**config.mk**
```make
export PLATFORM = asap7
export DESIGN_NAME = sram_access_arbiter
export DESIGN_NICKNAME = d
export VERILOG_FILES = /design/src/rtl/sram_access_arbiter.sv
export SDC_FILE = /design/constraint.sdc
export NUM_CORES = 1
export LEC_CHECK = 0
export ABC_CLOCK_PERIOD_IN_PS = 330
export BUFFER_PORTS_ARGS = -buffer_cell BUFx2_ASAP7_75t_R
export CORE_UTILIZATION = 41
export CORNER = BC
export CTS_BUF_LIST = BUFx4_ASAP7_75t_R BUFx8_ASAP7_75t_R
export DETAILED_ROUTE_END_ITERATION = 8
export GPL_TIMING_DRIVEN = 0
export PLACE_DENSITY = 0.75
export SYNTH_ARGS = -nofsm -noshare
export SYNTH_HDL_FRONTEND = slang
export SYNTH_SLANG_ARGS = --single-unit
```
**constraint.sdc**
```tcl
# times in ps, capacitances in fF
create_clock -name clk -period 330 [get_ports clk]
set_input_delay 66 -clock clk [delete_from_list [all_inputs] [get_ports clk]]
set_output_delay 66 -clock clk [all_outputs]
set_load 0.5 [all_outputs]
```
**src/rtl/sram_access_arbiter.sv**
```systemverilog
// Arbitrates independent write/read request streams onto a single-port SRAM bank and
// returns read lines through a credit-protected FIFO, so backpressure never drops bank data.
module sram_access_arbiter #(
    parameter int DATA_WIDTH  = 16,
    parameter int FETCH_WIDTH = 4,
    parameter int ADDR_WIDTH  = 8,
    parameter int FIFO_DEPTH  = 2
) (
    input  logic                              clk,
    input  logic                              rst_n,
    input  logic                              clk_en,
    input  logic                              flush,
    input  logic                              wr_valid,
    output logic                              wr_ready,
    input  logic [ADDR_WIDTH-1:0]             wr_addr,
    input  logic [DATA_WIDTH*FETCH_WIDTH-1:0] wr_data,
    input  logic                              rd_valid,
    output logic                              rd_ready,
    input  logic [ADDR_WIDTH-1:0]             rd_addr,
    output logic                              rd_data_valid,
    input  logic                              rd_data_ready,
    output logic [DATA_WIDTH*FETCH_WIDTH-1:0] rd_data,
    output logic [ADDR_WIDTH-1:0]             mem_addr_in_bank,
    output logic                              mem_cen_in_bank,
    output logic                              mem_wen_in_bank,
    output logic [DATA_WIDTH*FETCH_WIDTH-1:0] mem_data_in_bank,
    input  logic [DATA_WIDTH*FETCH_WIDTH-1:0] mem_data_out_bank
);
    localparam int LINE_W = DATA_WIDTH * FETCH_WIDTH;
    localparam int PTR_W  = (FIFO_DEPTH > 1) ? $clog2(FIFO_DEPTH) : 1;
    localparam int OCC_W  = $clog2(FIFO_DEPTH + 1);
    localparam int SUM_W  = OCC_W + 1;

    logic [LINE_W-1:0] r_fifo [FIFO_DEPTH];
    logic [PTR_W-1:0]  r_wptr;
    logic [PTR_W-1:0]  r_rptr;
    logic [OCC_W-1:0]  r_occ;
    logic              r_inflight;
    logic              r_prio;
    logic              r_live;

    logic              w_active;
    logic              w_has_data;
    logic              w_pop;
    logic              w_push;
    logic [SUM_W-1:0]  w_pending;
    logic              w_credit;
    logic              w_wr_elig;
    logic              w_rd_elig;
    logic              w_wr_gnt;
    logic              w_rd_gnt;

    function automatic logic [PTR_W-1:0] next_ptr(input logic [PTR_W-1:0] ptr);
        if (ptr == PTR_W'(FIFO_DEPTH - 1)) begin
            return {PTR_W{1'b0}};
        end else begin
            return ptr + PTR_W'(1);
        end
    endfunction

    // Credit accounting and grant selection; r_live drops with rst_n so no grant leaks out in reset.
    always_comb begin
        w_active   = clk_en & ~flush & r_live;
        w_has_data = (r_occ != OCC_W'(0));
        w_pop      = w_active & w_has_data & rd_data_ready;
        w_push     = r_inflight & ~flush;
        w_pending  = SUM_W'(r_occ) + SUM_W'(r_inflight) - SUM_W'(w_pop);
        w_credit   = (w_pending < SUM_W'(FIFO_DEPTH));
        w_wr_elig  = w_active & wr_valid;
        w_rd_elig  = w_active & rd_valid & w_credit;
        w_wr_gnt   = w_wr_elig & (~w_rd_elig | ~r_prio);
        w_rd_gnt   = w_rd_elig & (~w_wr_elig | r_prio);
    end

    // Handshake and bank drive, all decoded from the grant.
    always_comb begin
        wr_ready        = w_wr_gnt;
        rd_ready        = w_rd_gnt;
        rd_data_valid   = w_active & w_has_data;
        mem_cen_in_bank = w_wr_gnt | w_rd_gnt;
        mem_wen_in_bank = w_wr_gnt;
        if (w_wr_gnt) begin
            mem_addr_in_bank = wr_addr;
            mem_data_in_bank = wr_data;
        end else if (w_rd_gnt) begin
            mem_addr_in_bank = rd_addr;
            mem_data_in_bank = {LINE_W{1'b0}};
        end else begin
            mem_addr_in_bank = {ADDR_WIDTH{1'b0}};
            mem_data_in_bank = {LINE_W{1'b0}};
        end
        if (w_has_data) begin
            rd_data = r_fifo[r_rptr];
        end else begin
            rd_data = {LINE_W{1'b0}};
        end
    end

    // Arbitration state, in-flight tracking and the return FIFO.
    always_ff @(posedge clk or negedge rst_n) begin
        if (!rst_n) begin
            r_live     <= 1'b0;
            r_wptr     <= {PTR_W{1'b0}};
            r_rptr     <= {PTR_W{1'b0}};
            r_occ      <= {OCC_W{1'b0}};
            r_inflight <= 1'b0;
            r_prio     <= 1'b0;
            for (int i = 0; i < FIFO_DEPTH; i++) begin
                r_fifo[i] <= {LINE_W{1'b0}};
            end
        end else if (flush) begin
            r_live     <= 1'b1;
            r_wptr     <= {PTR_W{1'b0}};
            r_rptr     <= {PTR_W{1'b0}};
            r_occ      <= {OCC_W{1'b0}};
            r_inflight <= 1'b0;
            r_prio     <= 1'b0;
        end else begin
            r_live <= 1'b1;
            if (w_push) begin
                r_fifo[r_wptr] <= mem_data_out_bank;
                r_wptr         <= next_ptr(r_wptr);
            end
            if (w_pop) begin
                r_rptr <= next_ptr(r_rptr);
            end
            case ({w_push, w_pop})
                2'b10:   r_occ <= r_occ + OCC_W'(1);
                2'b01:   r_occ <= r_occ - OCC_W'(1);
                default: r_occ <= r_occ;
            endcase
            // With clk_en low the grant is 0: a line captured this cycle moves from
            // in-flight into the FIFO count, so the pending total stays the same.
            r_inflight <= w_rd_gnt;
            if (w_wr_elig & w_rd_elig) begin
                r_prio <= ~r_prio;
            end
        end
    end
endmodule

```
Yosys cells after proc, flatten, opt, wreduce, memory -nomap -nowiden
Cells that the tools add are included.
- add/sub/neg operators: 6
- $lt $le $gt $ge: 4
- eq/ne operators: 2
- muxes and demuxes: 21
- bitwise logic cells: 20
- reduce and logical (&&, ||, !) cells: 7
- operators with widths (cell ; count):
    $mux W64 ; 6
    $bwmux W128 ; 1
    $demux W64 S1 ; 1
    $mux W8 ; 2
    $and A1 B1 Y1 ; 11
    $mux W1 ; 9
    $reduce_bool A2 Y1 ; 4
    $ge A2 B2 Y1 const B ; 2
    $not A1 Y1 ; 4
    $not A1 Y2 ; 2
    $pmux W2 S2 ; 1
    $add A2 B1 Y3 ; 1
    $lt A3 B2 Y1 const B ; 1
    $or A1 B1 Y1 ; 3
    $reduce_bool A3 Y1 ; 1
    $sub A3 B1 Y3 ; 1
    $add A1 B1 Y1 const B ; 2
    $add A2 B1 Y2 const B ; 1
    $eq A2 B1 Y1 const B ; 1
    $eq A2 B2 Y1 const B ; 1
    $lt A2 B1 Y1 const B ; 1
    $mux W2 ; 1
    $reduce_and A2 Y1 ; 1
    $sub A2 B1 Y2 const B ; 1
    $logic_and A1 B1 Y1 ; 1
- bits in registers: 135
- input port bits: 151
- output and inout port bits: 141
- logic and storage cells: 68

Logic depth before layout (Yosys ltp)
Gate-level depths: netlist of run 1.
- depth after elaboration: 12
- mapped depth: 7
- depth with buffers taken out: 4

Worst setup path before layout of run 1
No wires, ideal clock.
- path type: input to output
- start: input port clk_en
- end: output port mem_data_in_bank[10]
- arrival: 188.4 ps
- required time: 264.0 ps
- path slack: 75.6 ps
- stages on the path: 7
- buffers on the path: 4
- cell sequence: BUFx2 > AND4x1 > BUFx6f > AOI21x1 > BUFx6f > BUFx12f > AND2x4
- word-level cells in the longest chain between the ends: 11
- elaborated cells between the ends (all ways): 13
- those cells by class: add/sub: 1; order compare: 1; mux: 1; bitwise: 10
- ends and longest elaborated chain (what ; line ; text):
    start: declaration ; 11 ; input logic clk_en,
    $and A1 B1 Y1 (*) (2 in a row) ; 63 ; w_active = clk_en & ~flush & r_live;
    $and A1 B1 Y1 (2 in a row) ; 65 ; w_pop = w_active & w_has_data & rd_data_ready;
    $sub A3 B1 Y3 ; 67 ; w_pending = SUM_W'(r_occ) + SUM_W'(r_inflight) - SUM_W'(w_pop);
    $lt A3 B2 Y1 ; 68 ; w_credit = (w_pending < SUM_W'(FIFO_DEPTH));
    $and A1 B1 Y1 ; 70 ; w_rd_elig = w_active & rd_valid & w_credit;
    $not A1 Y1 ; 71 ; w_wr_gnt = w_wr_elig & (~w_rd_elig | ~r_prio);
    $or A1 B1 Y1 ; 71 ;
    $and A1 B1 Y1 (*) ; 71 ;
    $mux W64 (*) ; 82 ; if (w_wr_gnt) begin
    end: declaration ; 26 ; output logic [DATA_WIDTH*FETCH_WIDTH-1:0] mem_data_in_bank,
Every way passes the cells marked *; elsewhere a longest branch is shown, timed or not.

Final worst setup path of run 1
- start: register r_live
- end: output port mem_data_in_bank[48]
- word-level cells in the longest chain between the ends: 10
- elaborated cells between the ends (all ways): 12
- those cells by class: add/sub: 1; order compare: 1; mux: 1; bitwise: 9
- ends and longest elaborated chain (what ; line ; text):
    start: declaration ; 40 ; logic r_live;
    start signal: assignment ; 102 ; r_live <= 1'b0;
    start signal: assignment ; 112 ; r_live <= 1'b1;
    start signal: assignment ; 119 ; r_live <= 1'b1;
    $and A1 B1 Y1 (*) ; 63 ;
    $and A1 B1 Y1 (2 in a row) ; 65 ;
    $sub A3 B1 Y3 ; 67 ;
    $lt A3 B2 Y1 ; 68 ;
    $and A1 B1 Y1 ; 70 ;
    $not A1 Y1 ; 71 ;
    $or A1 B1 Y1 ; 71 ;
    $and A1 B1 Y1 (*) ; 71 ;
    $mux W64 (*) ; 82 ;
Marks and branches as above.

==> summary.txt, run 1 <==
=================================================================================================
Total power density per cell area                                                    10,200 mW/mm²
Count leader, synth                                                                        AO21x1
Total track usage                                                                           0.101
Remaining design rule violation count                                                           0
Share of flip-flops with an asynchronous set or reset                                        1.00
Total number of placement rows                                                                 60
Proportion of total power due to net switching                                              0.324
CTS HTree Levels                                                                                4
Part of the power in combinational logic                                                    0.211
Num CTS Buffers                                                                                17
Largest family of logic cells by synthesized area                                    simple AND/OR/NAND/NOR gates
Int Pwr                                                                                   1.01 mW
Number of vias per cell after detailed routing                                               6.52
YS warnings                                                                                     1
Post-synth top area cell                                                              DFFASRHQNx1
Highest fanout seen on the critical path                                                       10
Ratio of cells with drive above 1 in the final layout                                       0.487
Inserted Diodes                                                                                 0
Adder-cell area share of the yosys netlist                                                      0
Starting Density                                                                            0.417
Total leakage power                                                                       89.5 nW
Antenna viol nets, final                                                                        0
Number of global-route vias before repair                                                   8,232
Area fraction in and, or, nand and nor cells after synthesis                                0.263
Complex-gate fraction of the synthesized area                                               0.185
Number of distinct library cell variants in the gate-level netlist after synthesis             25
Placed Cells                                                                                1,322
Largest buffer count on any clock path                                                          2
Post-CTS resize count                                                                           0
Kind of start point of the critical path                                                     flop
Worst Skew                                                                                4.22 ps
Global-route congestion overflow total                                                          0
Post-Route Utilization                                                                      0.556
Die Height                                                                                18.4 µm
Power share of the sequential group                                                         0.424
Max frequency                                                                            3.13 GHz
Number of storage elements in the synthesis netlist                                           135
Routed wire length                                                                        2.87 mm
Slew @ Worst Pin                                                                           139 ps
Chip width                                                                                18.4 µm
Top layer reached by signal wires                                                              M5
Fin. max-slew vios                                                                              0
Clk network pwr share                                                                       0.365
Root buf cell                                                                               BUFx4
Layout overhead on the synthesized area                                                     33.4%
Final Setup Violations                                                                          0
Synth top area share                                                                        0.465
Req. time, crit path                                                                       264 ps
Most used standard cells in the synthesized netlist                                  AO21x1 (136), DFFASRHQNx1 (135), AND2x2 (88)
Wire length on M2                                                                         1.06 mm
Prevailing post-synth register cell                                                   DFFASRHQNx1
Sequential area share after synthesis                                                       0.465
Max transition margin                                                                       0.566
First-pass GRT wire length                                                                4.35 mm
Worst hold slack                                                                          12.7 ps
Cell area after synthesis                                                                 110 µm²
Setup crit end                                                                       mem_data_in_bank[48]
Total count of hold-check failures in the final report                                          0
Fin crit period                                                                            320 ps
IO Count                                                                                      292
Type of the worst setup path                                                           reg -> out
Num Clock Sinks                                                                               135
Maximum number of pins on one net before global-route repair                                   56
Total power draw                                                                          1.50 mW
Post-CTS Hold Buffers                                                                           0
Result of the run                                                                    complete, no violations
Number of detailed-route iterations in the first pass                                           4
Largest cells by area after synthesis                                                DFFASRHQNx1 (46%), AO21x1 (11%), AND2x2 (7.0%)
WL M3                                                                                     1.27 mm
Global placement routability congestion                                                     0.570
Number of cells on the worst reg-to-reg path                                                    7
Synthesized-area fraction occupied by xor and xnor cells                                  0.00583
Launch point of the worst path                                                       r_live$_DFF_PN0_
Clock transition at path regs                                                               15 ps
1st-iter DRT viols                                                                            125
Signal arrival time at the worst endpoint                                                  254 ps
Post-CTS Setup Inserts                                                                          0
Final routed wire length divided by cell count                                            2.12 µm
CTS tree                                                                                     done
Routed wire length on M4                                                                   345 µm
Worst hold-check path type                                                            in -> async
Cells after synthesis                                                                         775
Post-layout net count                                                                       1,376
Max-cap viol count                                                                              0
Kind of capture point of the worst setup path                                         output port
Total net switching power                                                                  485 µW
Origin of the critical flop-to-flop path                                             r_inflight$_DFF_PN0_
Clock insertion delay at the later pin of the skew report                                   58 ps
Total via count after detailed routing                                                      8,851
Average instance area after synthesis                                                   0.142 µm²
Final standard cell count with taps included and fillers excluded                           1,358
Buffers on Ports                                                                              290
Full die area                                                                             338 µm²
Destination of the worst register-to-register timing path                            r_fifo[117]$_DFFE_PN0P_
R2R Setup Slk                                                                              136 ps
Peak supply drop                                                                          5.12 mV
Floorplan core area                                                                       264 µm²
Fin Setup TNS                                                                                0 ps
Post-route clock period utilization                                                         0.969
Final HPWL from detailed placement                                                        2.15 mm
=================================================================================================
[layout by cell type, fill, tap and decap left out, drive strengths merged]
cell       count
NOR2          64
AO21         137
BUF          377
AOI21          2
OR3            2
DFFASRHQN    135
AND3          15
AND4           5
AND2         138
NAND3          1
CKINVDC        4
OA211         64
OAI21          2
XNOR2          3
OA21           4
OR4            1
INV           78
NAND2         69
XOR2           1
TIEHI        136
[area by class of cell]
| type | count | area [µm²] |
|---|---|---|
| Fill cell | 1402 | 117 |
| Sequential cell | 135 | 51.2 |
| Multi-Input combinational cell | 508 | 49.9 |
| Timing Repair Buffer | 296 | 22.1 |
| Buffer | 63 | 5.96 |
| Tie cell | 136 | 5.95 |
| Tap cell | 120 | 3.50 |
| Clock buffer | 18 | 3.00 |
| Inverter | 68 | 2.97 |
| Clock inverter | 14 | 2.22 |
[metal layers]
metal	track usage	up-vias
M7	0	-
M6	0	0
M5	0.0413	0
M4	0.0449	223
M3	0.181	663
M2	0.236	4694
M1	-	3271
[logic make-up (layout without fill, tap and decap cells)]
| logic type | after synthesis | after routing |
|---|---|---|
| simple gates | 295 | 295 |
| compound gates | 209 | 209 |
| flops | 135 | 135 |
| buf+inv | 131 | 459 |
| xor+xnor | 4 | 4 |
| other cells | 1 | 136 |
[power groups by stage]
stage / Sequential, mW / Clock (mW) / Combinational [mW]
2_1_floorplan: 0.640 / 0 / 0.218
4_1_cts: 0.635 / 0.552 / 0.314
3_5_place_dp: 0.646 / 0 / 0.313
5_1_grt: 0.640 / 0.571 / 0.333
3_3_place_gp: 0.646 / 0 / 0.306
6_report: 0.635 / 0.546 / 0.316
[worst min path at each step]
stage / cells after the start / to / slack (ps) / from
3_3_place_gp: 2 / r_fifo[50]$_DFFE_PN0P_ / 48 / r_fifo[50]$_DFFE_PN0P_
4_1_cts: 2 / r_fifo[78]$_DFFE_PN0P_ / 17 / mem_data_out_bank[14]
6_report: 1 / r_fifo[39]$_DFFE_PN0P_ / 13 / rst_n
2_1_floorplan: 2 / r_fifo[50]$_DFFE_PN0P_ / 47 / r_fifo[50]$_DFFE_PN0P_
5_1_grt: 1 / r_fifo[35]$_DFFE_PN0P_ / 10 / rst_n
3_5_place_dp: 2 / r_fifo[50]$_DFFE_PN0P_ / 49 / r_fifo[50]$_DFFE_PN0P_
[registers in the layout, indices dropped and copies added, names as in the netlist]
name,flops
r_prio,1
r_inflight,1
r_fifo,128
r_wptr,1
r_rptr,1
r_occ,2
r_live,1
[through the flow]
step | setup WS [ps] | area [µm²]
4_1_cts | 8.40 | 147
6_report | 10.4 | 147
3_5_place_dp | 33.2 | 141
3_3_place_gp | 33.7 | 141
5_1_grt | -0.230 | 147
2_1_floorplan | 75.6 | 116
[worst max-delay path, stage by stage, from the launching register on]
cell and delay (ps):
DFFASRHQNx1 47, NOR2x2 16, AND4x1 27, BUFx6f 17, AOI21x1 11, BUFx6f 21, BUFx12f 19, AND2x4 16
BUFx2 12
No activity file was read; power rests on OpenSTA's default activity.
==> run 2: changes to the inputs <==
--- a/config.mk
+++ b/config.mk
@@ -5,6 +5,7 @@
 export SDC_FILE = /design/constraint.sdc
 export NUM_CORES = 1
 export LEC_CHECK = 0
+export ABC_AREA = 1
 export ABC_CLOCK_PERIOD_IN_PS = 330
 export BUFFER_PORTS_ARGS = -buffer_cell BUFx2_ASAP7_75t_R
 export CORE_UTILIZATION = 41
@@ -12,7 +13,7 @@
 export CTS_BUF_LIST = BUFx4_ASAP7_75t_R BUFx8_ASAP7_75t_R
 export DETAILED_ROUTE_END_ITERATION = 8
 export GPL_TIMING_DRIVEN = 0
-export PLACE_DENSITY = 0.75
+export PLACE_DENSITY = 0.74
 export SYNTH_ARGS = -nofsm -noshare
 export SYNTH_HDL_FRONTEND = slang
 export SYNTH_SLANG_ARGS = --single-unit
==> run 2 against run 1 <==
The run now ends with negative setup slack unresolved. Combinational power is 2% lower. Non-clock buffer count is 18 higher. Core utilization is 0.73 points higher. Largest cell class unchanged.
==> summary.txt, run 2 <==
=================================================================================================
Result of the run                                                                    finished, violations left
Violations in the final reports                                                      negative setup slack
Num CTS Buffers                                                                                17
R2R Setup Slk                                                                               99 ps
Count leader, synth                                                                   DFFASRHQNx1
Req. time, crit path                                                                       264 ps
Worst hold-check path type                                                            in -> async
Most common cell after layout, fill and taps aside                                          BUFx2
Max transition margin                                                                       0.589
Final Setup Violations                                                                         55
CTS tree                                                                                     done
Number of detailed-route iterations in the first pass                                           4
Most used standard cells in the synthesized netlist                                  DFFASRHQNx1 (135), INVx1 (133), AND3x1 (119)
Post-CTS Hold Buffers                                                                           0
Number of vias per cell after detailed routing                                               6.51
Critical-path cell with the highest stage delay                                       DFFASRHQNx1
Maximum number of pins on one net before global-route repair                                   59
Share of flip-flops with an asynchronous set or reset                                        1.00
Post-route clock period utilization                                                          1.01
Clock insertion delay at the later pin of the skew report                                   58 ps
Peak supply drop                                                                          3.72 mV
Num Clock Sinks                                                                               135
CP cell instances                                                                    NOR2x2 > AND3x4 > INVx2 > AOI21x1 > NAND2x1 > OAI21x1 > INVx4 > BUFx12f > BUFx6f > AND2x2 > BUFx2
Full die area                                                                             349 µm²
Cell area after synthesis                                                                 114 µm²
Number of global-route vias before repair                                                   8,850
Worst Skew                                                                                3.61 ps
Register with the highest flop count                                                       r_fifo
Setup WS post-layout                                                                     -4.34 ps
Total number of placement rows                                                                 61
Starting Density                                                                            0.417
Routed wire length                                                                        3.00 mm
Cells after synthesis                                                                         844
Total track usage                                                                           0.102
Worst path buffer plus inverter count                                                           5
Synth top area share                                                                        0.448
Antenna viol nets, final                                                                        0
First-pass GRT wire length                                                                4.50 mm
Die Height                                                                                18.7 µm
Inserted Diodes                                                                                 0
1st-iter DRT viols                                                                            239
Layout overhead on the synthesized area                                                     35.1%
Pre-CTS setup slack                                                                      -12.9 ps
Total count of hold-check failures in the final report                                          0
Clock transition at path regs                                                               13 ps
Fin. max-slew vios                                                                              0
CTS HTree Levels                                                                                4
IO Count                                                                                      292
Remaining design rule violation count                                                           0
Kind of start point of the critical path                                                     flop
Chip width                                                                                18.7 µm
Post-layout net count                                                                       1,458
Placed standard-cell area                                                                 145 µm²
Floorplan core area                                                                       274 µm²
Final HPWL from detailed placement                                                        2.26 mm
RSZ-0062 raised after global routing                                                          yes
Total via count after detailed routing                                                      9,384
Sequential area share after synthesis                                                       0.448
Root buf cell                                                                               BUFx4
Number of distinct library cell variants in the gate-level netlist after synthesis             25
Kind of cell adding the most delay to the critical path                              buffers and inverters
Global-route congestion overflow total                                                          0
Global placement routability congestion                                                     0.579
Post-route cell area                                                                      154 µm²
Total leakage power                                                                       97.3 nW
Kind of capture point of the worst setup path                                         output port
Commonest cells after routing, fill and taps aside                                   BUFx2 (298), TIEHIx1 (136), DFFASRHQNx1 (135)
Ratio of cells with drive above 1 in the final layout                                       0.465
Largest buffer count on any clock path                                                          2
Max-cap viol count                                                                              0
Average instance area after synthesis                                                   0.135 µm²
Buffers on Ports                                                                              290
Worst hold slack                                                                          12.1 ps
Type of the worst setup path                                                           reg -> out
Largest registers                                                                    r_fifo (128), r_occ (2)
Signal arrival time at the worst endpoint                                                  268 ps
Slew @ Worst Pin                                                                           132 ps
Number of storage elements in the synthesis netlist                                           135
YS warnings                                                                                     1
Highest fanout seen on the critical path                                                        6
Fin crit period                                                                            334 ps
Largest cells by area after synthesis                                                DFFASRHQNx1 (45%), OA21x2 (10%), AND3x1 (9.1%)
Fin Setup TNS                                                                             -115 ps
Slowest stage delay, CP                                                                     52 ps
Final routed wire length divided by cell count                                            2.08 µm
Prevailing post-synth register cell                                                   DFFASRHQNx1
Total power density per cell area                                                     9130 mW/mm²
Post-synth top area cell                                                              DFFASRHQNx1
Flip-flop count of the largest register after layout                                          128
Max frequency                                                                            2.99 GHz
=================================================================================================
run 2: cell types whose count changed in the layout (fill, tap and decap cells not counted), sizes merged, moves of 12 or more:
| cell | previous run | this run |
|---|---|---|
| OA21 | 4 | 117 |
| AND3 | 15 | 120 |
| AND2 | 138 | 67 |
| INV | 78 | 148 |
| NOR2 | 64 | 6 |
| OA211 | 64 | 13 |
| NAND2 | 69 | 34 |
| AO21 | 137 | 118 |
| BUF | 377 | 396 |
| OAI21 | 2 | 14 |
run 2: path summary, 6_finish.rpt:
check	from	end	depth (start not counted)
max reg2reg	r_inflight$_DFF_PN0_	r_fifo[55]$_DFFE_PN0P_	5
min in group clk	mem_data_out_bank[62]	r_fifo[62]$_DFFE_PN0P_	2
max	r_live$_DFF_PN0_	mem_data_in_bank[3]	11
max in group asynchronous	rst_n	r_fifo[119]$_DFFE_PN0P_	2
min reg2reg	r_fifo[97]$_DFFE_PN0P_	r_fifo[97]$_DFFE_PN0P_	2
min	rst_n	r_fifo[81]$_DFFE_PN0P_	1
run 2: logic make-up after synthesis:
kind of cell    after synthesis  synth area share
buf+inv                     203             0.106
compound gates              264             0.225
simple gates                239             0.217
flops                       135             0.448
xor+xnor                      2           0.00281
other cells                   1          0.000383
run 2: timing repair:
| action | in CTS | in global routing |
|---|---|---|
| setup buffers | 10 | 1 |
| pin swaps | 51 | 11 |
| setup endpoints to repair | 74 | 73 |
| gates cloned | 6 | 0 |
| gates resized for setup | 66 | 26 |
run 2: metal layers:
layer / global-route usage / wire [µm]
M2: 0.223 / 1060
M3: 0.210 / 1440
M4: 0.0429 / 402
M5: 0.0255 / 98
M6: 0 / 0
M7: 0 / 0
run 2: stage by stage:
stage | power, mW | cells | utilization
global route | 1.45 | 1442 | 0.563
CTS | 1.41 | 1441 | 0.558
finish | 1.41 | 1442 | 0.563
detailed placement | 0.888 | 1393 | 0.531
global placement | 0.883 | 1391 | 0.528
floorplan | 0.787 | 979 | -
run 2: layout make-up:
cell class / instances / area, µm²
Buffer: 68 / 6.18
Clock buffer: 19 / 3.25
Clock inverter: 13 / 0.962
Fill cell: 1467 / 120
Inverter: 135 / 5.96
Multi-Input combinational cell: 505 / 51.0
Sequential cell: 135 / 51.2
Tap cell: 122 / 3.56
Tie cell: 136 / 5.95
Timing Repair Buffer: 309 / 26.2
run 2: power by group:
group,leakage (nW),internal (mW),switching [mW]
Clock,3.47,0.273,0.245
Sequential,14.7,0.554,0.0257
Combinational,79.1,0.155,0.156
==> run 3: changes to the inputs <==
==> constraint.sdc (replaced) <==
# times in ps, capacitances in fF
create_clock -name clk -period 330 [get_ports clk]
set_input_delay 16.5 -clock clk [delete_from_list [all_inputs] [get_ports clk]]
set_output_delay 16.5 -clock clk [all_outputs]
set_load 0.5 [all_outputs]
==> run 3 against run 2 <==
The flow now finishes without violations. Sequential share of layout area fell by 1.3 points. Flip-flop and latch count unchanged. Clock power barely moved. Final area rose by 4.0%. Total power is 2.2% higher. Critical path depth is 1 lower. Cell count grew 9.2%. First-iteration DRC count decreased by 16%. Critical endpoint is now mem_data_in_bank[53]. Largest cell class unchanged. Largest power group unchanged. Highest routed layer unchanged.
==> summary.txt, run 3 (synthesis results as in run 2) <==
===========================================================================
Result of the run                                              complete, no violations
Total power draw                                                    1.44 mW
Full die area                                                       349 µm²
Layout overhead on the synthesized area                               40.6%
Clk network pwr share                                                 0.361
CTS HTree Levels                                                          4
Kind of capture point of the worst setup path                   output port
Worst hold slack                                                    2.30 ps
Layout filler cell count                                              1,470
First-pass GRT wire length                                          4.68 mm
Fin. max-slew vios                                                        0
Slowest stage delay, CP                                               57 ps
Number of detailed-route iterations in the first pass                     4
Total leakage power                                                 96.9 nW
Worst Skew                                                          3.45 ps
Die Height                                                          18.7 µm
Routed wire length on M4                                             420 µm
Inserted Diodes                                                           0
Int Pwr                                                             1.00 mW
WL M3                                                               1.47 mm
Total number of placement rows                                           61
Total net switching power                                            436 µW
Kind of start point of the critical path                               flop
Most common cell after layout, fill and taps aside                    BUFx2
Number of global-route vias before repair                             9,518
Chip width                                                          18.7 µm
Top layer reached by signal wires                                        M5
Remaining design rule violation count                                     0
Signal arrival time at the worst endpoint                            295 ps
Part of the power in combinational logic                              0.236
Post-Route Utilization                                                0.586
Global-route congestion overflow total                                    0
Num CTS Buffers                                                          17
Kind of cell adding the most delay to the critical path        simple AND/OR/NAND/NOR gates
Max-cap viol count                                                        0
Critical-path cell with the highest stage delay                 DFFASRHQNx1
Pre-CTS setup slack                                                 59.2 ps
Largest registers                                              r_fifo (128), r_occ (2)
Total area of multi-input combinational cells                      50.8 µm²
Flip-flop count of the largest register after layout                    128
Max frequency                                                      3.21 GHz
Commonest cells after routing, fill and taps aside             BUFx2 (497), TIEHIx1 (136), DFFASRHQNx1 (135)
Sequential Area                                                    51.2 µm²
Antenna viol nets, final                                                  0
Total via count after detailed routing                                9,886
Post-route clock period utilization                                   0.944
IO Count                                                                292
Total track usage                                                     0.105
Total count of hold-check failures in the final report                    0
Proportion of total power due to net switching                        0.303
Fin Setup TNS                                                          0 ps
RSZ-0062 raised after global routing                                     no
Final Setup Violations                                                    0
CP cell instances                                              NAND2x1 > NAND3x1 > AOI21x1 > NAND2x1 > OAI21x1 > INVx4 > BUFx12f > BUFx12f > AND2x4 > BUFx2
Number of vias per cell after detailed routing                         6.28
Floorplan core area                                                 274 µm²
Post-CTS resize count                                                     0
Ratio of cells with drive above 1 in the final layout                 0.512
Req. time, crit path                                                 314 ps
Slew @ Worst Pin                                                     112 ps
Routed wire length                                                  3.04 mm
Clock transition at path regs                                         13 ps
Final HPWL from detailed placement                                  2.26 mm
Post-layout net count                                                 1,590
Peak supply drop                                                    3.84 mV
Setup WS post-layout                                                18.5 ps
1st-iter DRT viols                                                      201
CTS tree                                                               done
Max transition margin                                                 0.649
Global placement routability congestion                               0.579
Worst hold-check path type                                        in -> reg
Maximum number of pins on one net before global-route repair             59
Power share of the sequential group                                   0.403
Root buf cell                                                         BUFx4
Type of the worst setup path                                     reg -> out
Register with the highest flop count                                 r_fifo
Clock insertion delay at the later pin of the skew report             58 ps
Total power density per cell area                               8960 mW/mm²
Highest fanout seen on the critical path                                 10
Wire length on M2                                                   1.05 mm
Largest buffer count on any clock path                                    2
Fin crit period                                                      311 ps
Num Clock Sinks                                                         135
Final routed wire length divided by cell count                      1.93 µm
Starting Density                                                      0.417
Buffers on Ports                                                        290
Worst path buffer plus inverter count                                     4
===========================================================================
## run 3: power groups by stage
stage	Sequential, mW	Combinational [mW]	Clock, mW
finish	0.580	0.339	0.519
global route	0.583	0.356	0.541
CTS	0.580	0.338	0.523
detailed placement	0.590	0.298	0
global placement	0.591	0.292	0
floorplan	0.588	0.200	0
## run 3: what timing repair did
item | 4_1_cts | 5_1_grt
endpoints found under the hold margin | 203 | 0
hold buffers | 148 | 0
setup endpoints to repair | 50 | 0
setup buffers | 1 | 0
## run 3: path summary, 6_finish.rpt
| kind | startpoint | depth (start not counted) | to | slack, ps |
|---|---|---|---|---|
| max in group asynchronous | rst_n | 5 | r_fifo[119]$_DFFE_PN0P_ | 281 |
| min in group asynchronous | rst_n | 5 | r_fifo[19]$_DFFE_PN0P_ | 4 |
| worst min register to register | r_fifo[89]$_DFFE_PN0P_ | 2 | r_fifo[89]$_DFFE_PN0P_ | 48 |
| worst max-delay path | r_occ[0]$_DFFE_PN0P_ | 10 | mem_data_in_bank[53] | 19 |
| worst min-delay path | rd_data_ready | 4 | r_rptr$_DFFE_PN0P_ | 2 |
| worst max register to register | r_inflight$_DFF_PN0_ | 6 | r_fifo[55]$_DFFE_PN0P_ | 92 |
## run 3: final cells by class
| class | instances | area share |
|---|---|---|
| Sequential cell | 135 | 0.319 |
| Multi-Input combinational cell | 505 | 0.316 |
| Timing Repair Buffer | 441 | 0.204 |
| Buffer | 68 | 0.0385 |
| Inverter | 135 | 0.0372 |
| Tie cell | 136 | 0.0371 |
| Tap cell | 122 | 0.0222 |
| Clock buffer | 19 | 0.0203 |
| Clock inverter | 13 | 0.00600 |
## run 3: routing by layer
layer,GRT usage,up-vias
M4,0.0417,125
M1,-,3803
M7,0,-
M2,0.227,5195
M6,0,0
M3,0.221,763
M5,0.0239,0
## run 3: stage by stage
stage	instance area, µm²	cells
floorplan	120	979
global placement	145	1391
detailed placement	145	1393
CTS	160	1574
global route	160	1574
finish	160	1574
## run 3: worst min-delay path, stage by stage
cell and delay (ps):
BUFx2 10, BUFx2 13, NAND3x1 13, OA21x2 20
